$ cat src/rtl/rssb_sequencer.sv
// +-----------------------------------------------------------------------------+
// | rssb_sequencer: six-phase Moore control FSM for the RSSB datapath, with     |
// | run/step/stop control, halt-code detection and a saturating retire counter. |
// | Revision: 1.0                                                               |
// +-----------------------------------------------------------------------------+
`default_nettype none

module rssb_sequencer #(
   parameter int               WIDTH     = 8,
   parameter logic [WIDTH-1:0] HALT_CODE = {WIDTH{1'b1}},
   parameter int               CNT_WIDTH = 16
) (
   input  logic                 clk,
   input  logic                 rst,
   input  logic                 start,
   input  logic                 step_mode,
   input  logic                 stop,
   input  logic [WIDTH-1:0]     rom_data,
   input  logic                 neg,
   output logic                 write_op1,
   output logic                 write_op2,
   output logic                 write_mem,
   output logic                 write_pc,
   output logic                 sel_pc,
   output logic                 busy,
   output logic                 halted,
   output logic                 done,
   output logic [CNT_WIDTH-1:0] instr_count
);

   typedef enum logic [2:0] {
      S_IDLE   = 3'd0,
      S_FETCH  = 3'd1,
      S_DECODE = 3'd2,
      S_READ   = 3'd3,
      S_EXEC   = 3'd4,
      S_ACC    = 3'd5,
      S_UPDPC  = 3'd6,
      S_HALT   = 3'd7
   } state_t;

   localparam logic [CNT_WIDTH-1:0] C_CNT_MAX = {CNT_WIDTH{1'b1}};

   state_t               state_q, state_d;
   logic                 stop_q, stop_d;
   logic                 neg_q, neg_d;
   logic [CNT_WIDTH-1:0] cnt_q, cnt_d;

   always_ff @(posedge clk or posedge rst) begin
      if (rst) begin
         state_q <= S_IDLE;
         stop_q  <= 1'b0;
         neg_q   <= 1'b0;
         cnt_q   <= '0;
      end else begin
         state_q <= state_d;
         stop_q  <= stop_d;
         neg_q   <= neg_d;
         cnt_q   <= cnt_d;
      end
   end

   always_comb begin
      state_d   = state_q;
      stop_d    = stop_q;
      neg_d     = neg_q;
      cnt_d     = cnt_q;
      write_op1 = 1'b0;
      write_op2 = 1'b0;
      write_mem = 1'b0;
      write_pc  = 1'b0;
      sel_pc    = 1'b0;
      busy      = 1'b0;
      halted    = 1'b0;
      done      = 1'b0;

      case (state_q)
         S_IDLE: begin
            if (start && !stop) state_d = S_FETCH;
         end
         S_FETCH: begin
            busy    = 1'b1;
            state_d = S_DECODE;
         end
         S_DECODE: begin
            busy    = 1'b1;
            state_d = (rom_data == HALT_CODE) ? S_HALT : S_READ;
         end
         S_READ: begin
            busy      = 1'b1;
            write_op1 = 1'b1;
            state_d   = S_EXEC;
         end
         S_EXEC: begin
            busy      = 1'b1;
            write_mem = 1'b1;
            neg_d     = neg;
            state_d   = S_ACC;
         end
         S_ACC: begin
            busy      = 1'b1;
            write_op2 = 1'b1;
            state_d   = S_UPDPC;
         end
         S_UPDPC: begin
            busy     = 1'b1;
            write_pc = 1'b1;
            sel_pc   = neg_q;
            done     = 1'b1;
            if (cnt_q != C_CNT_MAX) cnt_d = cnt_q + CNT_WIDTH'(1);
            state_d  = (stop_q || step_mode) ? S_IDLE : S_FETCH;
         end
         S_HALT: begin
            halted = 1'b1;
         end
         default: begin
            state_d = S_IDLE;
         end
      endcase

      // A stop request survives until the instruction boundary returns us to IDLE.
      if (state_d == S_IDLE)  stop_d = 1'b0;
      else if (busy && stop)  stop_d = 1'b1;
   end

   assign instr_count = cnt_q;

endmodule

`default_nettype wire

$ cat config.mk
export PLATFORM = ihp-sg13g2
export DESIGN_NAME = rssb_sequencer
export DESIGN_NICKNAME = d
export VERILOG_FILES = /design/src/rtl/rssb_sequencer.sv
export SDC_FILE = /design/constraint.sdc
export NUM_CORES = 1
export LEC_CHECK = 0
export BUFFER_PORTS_ARGS = -buffer_cell sg13g2_buf_2
export CAP_MARGIN = 0
export CORE_MARGIN = 35
export CORE_UTILIZATION = 51
export DETAILED_ROUTE_END_ITERATION = 10
export PLACE_DENSITY = 0.91
export SYNTH_ARGS = -nofsm -noshare
export SYNTH_HDL_FRONTEND = slang
export SYNTH_SLANG_ARGS = --single-unit
$ cat constraint.sdc
create_clock -name clk -period 1.7 [get_ports clk]
set_clock_uncertainty 0.2 [all_clocks]
set_input_delay 0.255 -clock clk [delete_from_list [all_inputs] [get_ports clk]]
set_output_delay 0.255 -clock clk [all_outputs]
set_load 0.01 [all_outputs]
==> results of run 1 <==
-- power by group --
group	switching [mW]	total, mW	internal, mW
Combinational	0.186	0.335	0.149
Sequential	0.0832	0.898	0.815
Clock	0.105	0.169	0.0641
-- per-layer routing --
metal   global-route usage  wire, µm  share of wire
Metal2              0.0896      2510           0.55
Metal4                   0       124          0.027
Metal5                   0         0              0
Metal3              0.0562      1910           0.42
-- placed cells by master (no fill, tap or decap) --
master / count
nor4_1: 1
o21ai_1: 4
nand4_1: 7
and4_1: 2
inv_1: 11
buf_1: 3
nor4_2: 1
dfrbpq_1: 21
nand2_1: 12
a21oi_1: 12
nand3_1: 7
xnor2_1: 7
nand3b_1: 1
a221oi_1: 1
nand2b_1: 1
buf_2: 42
or4_1: 1
and4_2: 1
nor2b_1: 1
or2_1: 1
mux2_1: 3
and2_1: 7
and3_1: 2
nor2_1: 10
nor3_1: 5
-- cells in the mapped netlist (2+ instances only) --
| cell type | n |
|---|---|
| dfrbpq_1 | 21 |
| a21oi_1 | 12 |
| nand2_1 | 12 |
| nor2_1 | 10 |
| inv_1 | 8 |
| and2_1 | 7 |
| nand3_1 | 7 |
| nand4_1 | 7 |
| xnor2_1 | 7 |
| nor3_1 | 5 |
| o21ai_1 | 4 |
| mux2_1 | 3 |
| and3_1 | 2 |
| and4_1 | 2 |
-- cell type report --
cell class	count	area share
sequential	21	0.433
clock buffer	5	0.0191
inverter	8	0.0183
timing repair buffer	40	0.151
clock inverter	3	0.00688
multi-input combinational	87	0.372
-- registers in the layout, indices dropped and copies added, names as in the netlist --
name	count
instr_count	16
state_q	3
neg_q	1
stop_q	1
-- critical path: stages (launching register included) --
cell	delay (ns)
dfrbpq_1	0.26
nand3b_1	0.18
inv_1	0.18
and2_1	0.13
buf_2	0.08
-- final timing paths --
| path | startpoint | endpoint | slack [ns] | depth (start not counted) |
|---|---|---|---|---|
| min reg2reg | stop_q | stop_q | 0.10 | 2 |
| max reg2reg | state_q[1] | instr_count[10] | 0.24 | 4 |
| max in group asynchronous | rst | instr_count[7] | 0.83 | 3 |
| min in group asynchronous | rst | instr_count[10] | 0.17 | 2 |
| min | stop | stop_q | 0.05 | 3 |
| max | state_q[1] | sel_pc | 0.24 | 4 |
-- kinds of logic after synthesis --
group,count (synthesis),share of synthesized area
xor+xnor,7,0.0516
mux,3,0.0276
compound gates,17,0.0810
simple gates,60,0.287
flops,21,0.522
buf+inv,10,0.0304
-- metrics by stage --
stage / area [µm²] / hold WS (ns) / setup WS, ns
floorplan: 1970 / 0.0600 / 0.429
global placement: 2310 / 0.0767 / 0.332
detailed placement: 2310 / 0.0756 / 0.260
CTS: 2370 / 0.0390 / 0.211
global route: 2370 / 0.0257 / 0.111
finish: 2370 / 0.0528 / 0.235
==> flow_summary.toml, run 1 <==
[status]
status = "finished clean"

[logic_synthesis]
synth.avg_cell_area_um2 = 16.7
ys_types = 25
synth_top_area_cell = "dfrbpq_1"
ys_seq_elements = 21
ys_top_cells_by_area = "dfrbpq_1, a21oi_1, xnor2_1"
synthesis.nets = 132
synth_top_flop_cell = "dfrbpq_1"
synth.cell_area_mm2 = 0.00197
synth_top_area_frac = 0.522
seq_area_frac_synth = 0.522
synth_cells = 118
yosys_warnings = 1

[die]
dieArea_mm2 = 0.0175
core_mm2 = 0.00351
taps = 0
die-width_um = 132
die_h_um = 132
start_util = 0.561
rows = 15
ios = 38

[timing]
slew-limit-headroom = 0.858
finalHoldViolCount = 0
slew_violations = 0
min_period_ns = 1.46
fmax_mhz = 683
tightest_slew_ns = 0.357
finalCritPeriodShare = 0.862
rsz0062_at_grt = "false"
finalSetupTns_ns = 0
setup_viol = 0
drv_fanout = 0

[routing]
wire_per_inst_um = 27.7
viasPerCell = 6.01
routed_wl_um = 4540
drc_errors = 0
drtIter0Drc = 74
drt_pass1_iterations = 4
vias = 985
detail-route-antenna-nets = 0

[pwr]
ir_worst_vdd_uv = 8160
powerDensity_mw_per_mm2 = 591
p_total_mw = 1.40
cellLeakagePower_nw = 84.1

[layout]
fillCellCount = 174
drive_gt1_frac = 0.268
multiInputGateArea_um2 = 882
post-route-util = 0.676
num_antenna_cells = 0
finalNonFillerCells = 164
regArea_mm2 = 0.00103
layout.nets = 177
syn_to_final_growth_pct = 20.4

[cts]
cts_resized = 0
hold_buffers = 0
path_clk_slew_ns = 0.06
cts_tree = "done"
clkSinkCount = 21
cts-root-buf = "buf_2"
numCtsBuffers = 5
clk_latency_ns = 0.19
cts_setup_buffers = 0
max-clock-path-buffers = 2
cts_max_level = 2

[critical_path]
worst_setup_path_end_kind = "output port"
crit_type = "flip-flop to output port"
start_kind = "flip-flop"
critPathRequiredTime_ns = 1.24
timing.critical_path.fanout_max = 7
cp.arrival_ns = 1.01

[placement]
dp.cells = 156
portBuffers = 37
gp_congestion = 0.515
hpwlAfterDp_um = 3840

[global_route]
grt_pass1_vias = 975
grt-ovfl-total = 0
antenna_found_initial = 0
grt_pass1_wl_um = 6800
grt_use_total = 0.0356
grt_max_degree = 9

[run]
maxCapViolations = 0

[worst_hold_path]
holdCritPathClass = "input port to flip-flop"
Power figures use the tool's default switching activity.
==> run 2: changes to the inputs <==
--- a/config.mk
+++ b/config.mk
@@ -10,6 +10,7 @@
 export CORE_MARGIN = 35
 export CORE_UTILIZATION = 51
 export DETAILED_ROUTE_END_ITERATION = 10
+export HOLD_SLACK_MARGIN = 0.1
 export PLACE_DENSITY = 0.91
 export SYNTH_ARGS = -nofsm -noshare
 export SYNTH_HDL_FRONTEND = slang
==> constraint.sdc (replaced) <==
create_clock -name clk -period 1.7 [get_ports clk]
set_clock_uncertainty 0.2 [all_clocks]
set_input_delay 0.17 -clock clk [delete_from_list [all_inputs] [get_ports clk]]
set_output_delay 0.17 -clock clk [all_outputs]
set_load 0.01 [all_outputs]
==> run 2 against run 1 <==
First-iteration DRC count rose by 65%. Utilization rose by 6.8 points. Worst hold slack improved by 0.057 ns. Register-to-register slack got worse by 0.23 ns. Sequential power rose by 0.6%. Design area rose by 10%. Via count rose by 13%. Critical endpoint is now stop_q.
==> flow_summary.toml, run 2 (synthesis gave the netlist of run 1 again) <==
[die]
die_h_um = 132
rows = 15
core_mm2 = 0.00351
ios = 38
dieArea_mm2 = 0.0175
taps = 0
die-width_um = 132
start_util = 0.561

[status]
status = "finished clean"

[pwr]
powerDensity_mw_per_mm2 = 575
ir_worst_vdd_uv = 5210
cellLeakagePower_nw = 75.8

[critical_path]
cp.arrival_ns = 1.56
critPathRequiredTime_ns = 1.57
cpMaxStageDelayCell = "dlygate4sd3_1"
crit_type = "flip-flop to flip-flop"
slowest_delay_ns = 0.40
worst_setup_path_end_kind = "flip-flop"
path_cells = "and2_1 -> a21oi_1 -> a21oi_1 -> dlygate4sd3_1 -> a21oi_1 -> dlygate4sd3_1"
timing.critical_path.fanout_max = 6
ff2ff_path_depth = 6
start_kind = "flip-flop"
crit_top_cell = "a21oi_1"

[cts]
clk_latency_ns = 0.19
path_clk_slew_ns = 0.07
clkSinkCount = 21
cts_max_level = 2
cts_tree = "done"
numCtsBuffers = 5
cts-root-buf = "buf_2"
max-clock-path-buffers = 2

[layout]
regArea_mm2 = 0.00103
num_antenna_cells = 0
final_common_cell = "buf_2"
stdcell_area_mm2 = 0.00261
syn_to_final_growth_pct = 32.5
finalNonFillerCells = 181
fillCellCount = 146
multiInputGateArea_um2 = 882
post-route-util = 0.744
layout.nets = 194
layout_common_cells = "buf_2, dfrbpq_1, nand2_1, a21oi_1, dlygate4sd3_1"
largest_register_ffs = 16
drive_gt1_frac = 0.260

[worst_hold_path]
holdCritPathClass = "flip-flop to flip-flop"
hold_path_depth = 1

[placement]
place_area_mm2 = 0.00231
hpwlAfterDp_um = 3840
portBuffers = 37
dp.cells = 156
gp_congestion = 0.515

[routing]
drc_errors = 0
wire_per_inst_um = 28.4
drtIter0Drc = 122
routed_wl_um = 5140
drt_pass1_iterations = 4
detail-route-antenna-nets = 0
viasPerCell = 6.16
vias = 1115

[global_route]
grt_pass1_wl_um = 7300
grt_use_total = 0.0374
antenna_found_initial = 0
grt_max_degree = 9
grt-ovfl-total = 0
grt_pass1_vias = 1018

[timing]
setup_viol = 0
slew_violations = 0
drv_fanout = 0
fmax_mhz = 591
finalCritPeriodShare = 0.995
slew-limit-headroom = 0.858
hold_slack_ns = 0.110
tightest_slew_ns = 0.357
min_period_ns = 1.69
finalHoldViolCount = 0

[run]
maxCapViolations = 0
[run 2: area by class of cell]
type                    count  area share
multi-input cells          87       0.338
repair buffers             57       0.226
flip-flops and latches     21       0.396
inverters                   8      0.0167
clock buffers               5      0.0174
clock inverters             3     0.00625
[run 2: report_power, final]
group	switching [mW]	internal (mW)
Clock	0.106	0.0642
Combinational	0.219	0.208
Sequential	0.0821	0.821
[run 2: per-layer routing]
metal | wire, µm | vias to the layer above | global-route usage
Metal5 | 0 | - | 0
Metal4 | 192 | 0 | 0
Metal3 | 2030 | 54 | 0.0574
Metal2 | 2920 | 503 | 0.0964
Metal1 | - | 558 | -
[run 2: timing repair]
item / CTS / global route
resized for setup: 0 / 3
endpoints found under the setup margin: 0 / 1
setup buffers: 0 / 5
hold buffers: 12 / 0
endpoints found under the hold margin: 9 / 0
[run 2: through the flow]
step	setup TNS, ns	total power [mW]	setup WS (ns)
finish	0	1.50	0.00915
floorplan	0	1.10	0.429
CTS	0	1.46	0.0532
global placement	0	1.24	0.332
detailed placement	0	1.25	0.260
global route	-0.0482	1.57	-0.0482
[run 2: critical path: cells and delay by family, from the launching register on]
kind                   cells  cell delay, ns
DFF                        1            0.22
and+or+nand+nor            1            0.10
buffers and inverters      2            0.77
AOI/OAI and AO/OA          3            0.29
[run 2: final timing paths]
kind                                  from              end  slack (ns)
max reg2reg                     state_q[1]           stop_q       0.009
max                             state_q[1]           stop_q       0.009
min                        instr_count[11]  instr_count[11]        0.11
min in group asynchronous              rst       state_q[2]        0.48
min reg2reg                instr_count[11]  instr_count[11]        0.11
max in group asynchronous              rst   instr_count[1]        0.50
==> run 3: changes to the inputs <==
==> config.mk (replaced) <==
export PLATFORM = ihp-sg13g2
export DESIGN_NAME = rssb_sequencer
export DESIGN_NICKNAME = d
export VERILOG_FILES = /design/src/rtl/rssb_sequencer.sv
export SDC_FILE = /design/constraint.sdc
export NUM_CORES = 1
export LEC_CHECK = 0
export CAP_MARGIN = 0
export CORE_AREA = 35 35 98 101
export DETAILED_ROUTE_END_ITERATION = 10
export DIE_AREA = 0 0 133 136
export DONT_BUFFER_PORTS = 1
export PLACE_DENSITY = 0.79
export SYNTH_ARGS = -nofsm -noshare
export SYNTH_HDL_FRONTEND = slang
export SYNTH_SLANG_ARGS = --single-unit
==> run 3 against run 2 <==
Fmax up 14%. Power down 11%. Die area up 3.6%. Critical path depth down 3. Clock power about the same. Non-clock buffer count down 48. First-iteration DRC count down 57%. Sequential cell count unchanged. Via count down 21%.
==> flow_summary.toml, run 3 (synthesis gave the netlist of run 1 again) <==
[critical_path]
path_cells = "nand3b_1 -> inv_1 -> and2_1"
timing.critical_path.fanout_max = 7
r2r_slack_ns = 0.24
critPathTopFamily = "simple AND/OR/NAND/NOR gates"
worst_setup_path_end_kind = "output port"
crit_type = "flip-flop to output port"
slowest_delay_ns = 0.28
start_kind = "flip-flop"
critPathRequiredTime_ns = 1.33
r2r_end = "instr_count[11]"
ff2ff_path_depth = 4
cpMaxStageDelayCell = "dfrbpq_1"
cp.arrival_ns = 1.11
r2r-start = "instr_count[0]"
timing.critical_path.buf_inv = 1

[pwr]
internal_power_uw = 975
powerDensity_mw_per_mm2 = 628
ir_worst_vdd_uv = 4520
cellLeakagePower_nw = 112
seqPwrFrac = 0.686
power_switching_share = 0.270
switchingPower_uw = 361
clkPwrFrac = 0.126
p_comb_frac = 0.188

[timing]
fmax_mhz = 675
min_period_ns = 1.48
drv_fanout = 0
finalHoldViolCount = 0
setup_viol = 0
slew-limit-headroom = 0.868
rsz0062_at_grt = "false"
tightest_slew_ns = 0.331
finalCritPeriodShare = 0.871
finalSetupTns_ns = 0
slew_violations = 0
fin_ws_ns = 0.219

[global_route]
use_metal2 = 0.0882
antenna_found_initial = 0
top_usage_layer = "Metal2"
gr-usage-metal4 = 0
grt-ovfl-total = 0
use_metal3 = 0.0514
grt_use_total = 0.0338
grt_pass1_wl_um = 6600
grt_pass1_vias = 913
grt_max_degree = 9

[die]
die_h_um = 136
die-width_um = 133
start_util = 0.518
taps = 0
core_mm2 = 0.00380
ios = 38
rows = 16
dieArea_mm2 = 0.0181

[routing]
wire_per_inst_um = 32.7
detail-route-antenna-nets = 0
drt_pass1_iterations = 4
vias = 880
drc_errors = 0
viasPerCell = 6.62
drtIter0Drc = 53
routed_wl_um = 4350

[status]
status = "finished clean"

[cts]
cts_max_level = 2
cts_setup_buffers = 0
max-clock-path-buffers = 2
cts_tree = "done"
clkSinkCount = 21
cts-root-buf = "buf_2"
clk_latency_ns = 0.20
path_clk_slew_ns = 0.07
numCtsBuffers = 5

[layout]
layout.nets = 146
largest_register_ffs = 16
drive_gt1_frac = 0.0526
final_common_cell = "dfrbpq_1"
syn_to_final_growth_pct = 7.92
num_antenna_cells = 0
layout_common_cells = "dfrbpq_1, nand2_1, a21oi_1"
stdcell_area_mm2 = 0.00213

[worst_hold_path]
holdCritPathClass = "input port to flip-flop"
min_to = "state_q[2]"
hold_path_depth = 4
hp-start = "rom_data[2]"

[placement]
place_area_mm2 = 0.00198
gp_congestion = 0.504
hpwlAfterDp_um = 3540
place_ws_ns = 0.245
portBuffers = 0

[run]
maxCapViolations = 0
[run 3: changes by cell type in the layout (fill, tap and decap cells not counted)]
cell,change
buf_1,-4
buf_2,-37
dfrbpq_2,-3
dfrbpq_1,+3
dlygate4sd3_1,-7
[run 3: worst max-delay path by stage]
| stage | startpoint | to | slack (ns) | cells after the start |
|---|---|---|---|---|
| finish | state_q[1] | sel_pc | 0.22 | 3 |
| CTS | state_q[1] | sel_pc | 0.19 | 3 |
| global route | instr_count[0] | instr_count[11] | 0.11 | 4 |
| floorplan | instr_count[0] | instr_count[11] | 0.43 | 4 |
| detailed placement | instr_count[0] | instr_count[11] | 0.25 | 4 |
| global placement | instr_count[0] | instr_count[11] | 0.32 | 4 |
[run 3: tightest hold or removal path, delay by kind of cell]
family | cells | cell delay, ns
AO/OA/AOI/OAI | 1 | 0.08
AND/OR/NAND/NOR | 3 | 0.13
[run 3: what timing repair did]
item / in CTS / in global routing
hold endpoints to repair: 4 / 0
hold buffers: 5 / 0
resized for setup: 0 / 0
[run 3: layout make-up]
class | instances | area [µm²]
repair buffers | 9 | 111
inverters | 8 | 43.5
clock buffers | 5 | 45.4
clock inverters | 3 | 16.3
flip-flops and latches | 21 | 1030
fillers | 216 | 1680
multi-input cells | 87 | 882
[run 3: power groups by stage]
stage | Sequential, mW | Clock, mW | Combinational [mW]
after floorplan | 0.893 | 0 | 0.203
after global placement | 0.930 | 0 | 0.236
after detailed placement | 0.934 | 0 | 0.246
after CTS | 0.921 | 0.172 | 0.254
after global routing | 0.930 | 0.188 | 0.290
final | 0.916 | 0.168 | 0.251
[run 3: stage by stage]
step | cells | utilization | power [mW] | hold WS [ns]
floorplan | 118 | - | 1.10 | 0.0600
global placement | 120 | 0.521 | 1.17 | 0.0723
detailed placement | 120 | 0.521 | 1.18 | 0.0792
CTS | 133 | 0.559 | 1.35 | 0.00348
global route | 133 | 0.559 | 1.41 | 0.0202
finish | 133 | 0.559 | 1.34 | 0.0213
[run 3: metal layers]
layer,vias to the layer above,part of all wire,wire length (µm)
Metal1,459,-,-
Metal2,414,0.57,2480
Metal3,7,0.43,1860
Metal4,0,0.0046,20
Metal5,-,0,0
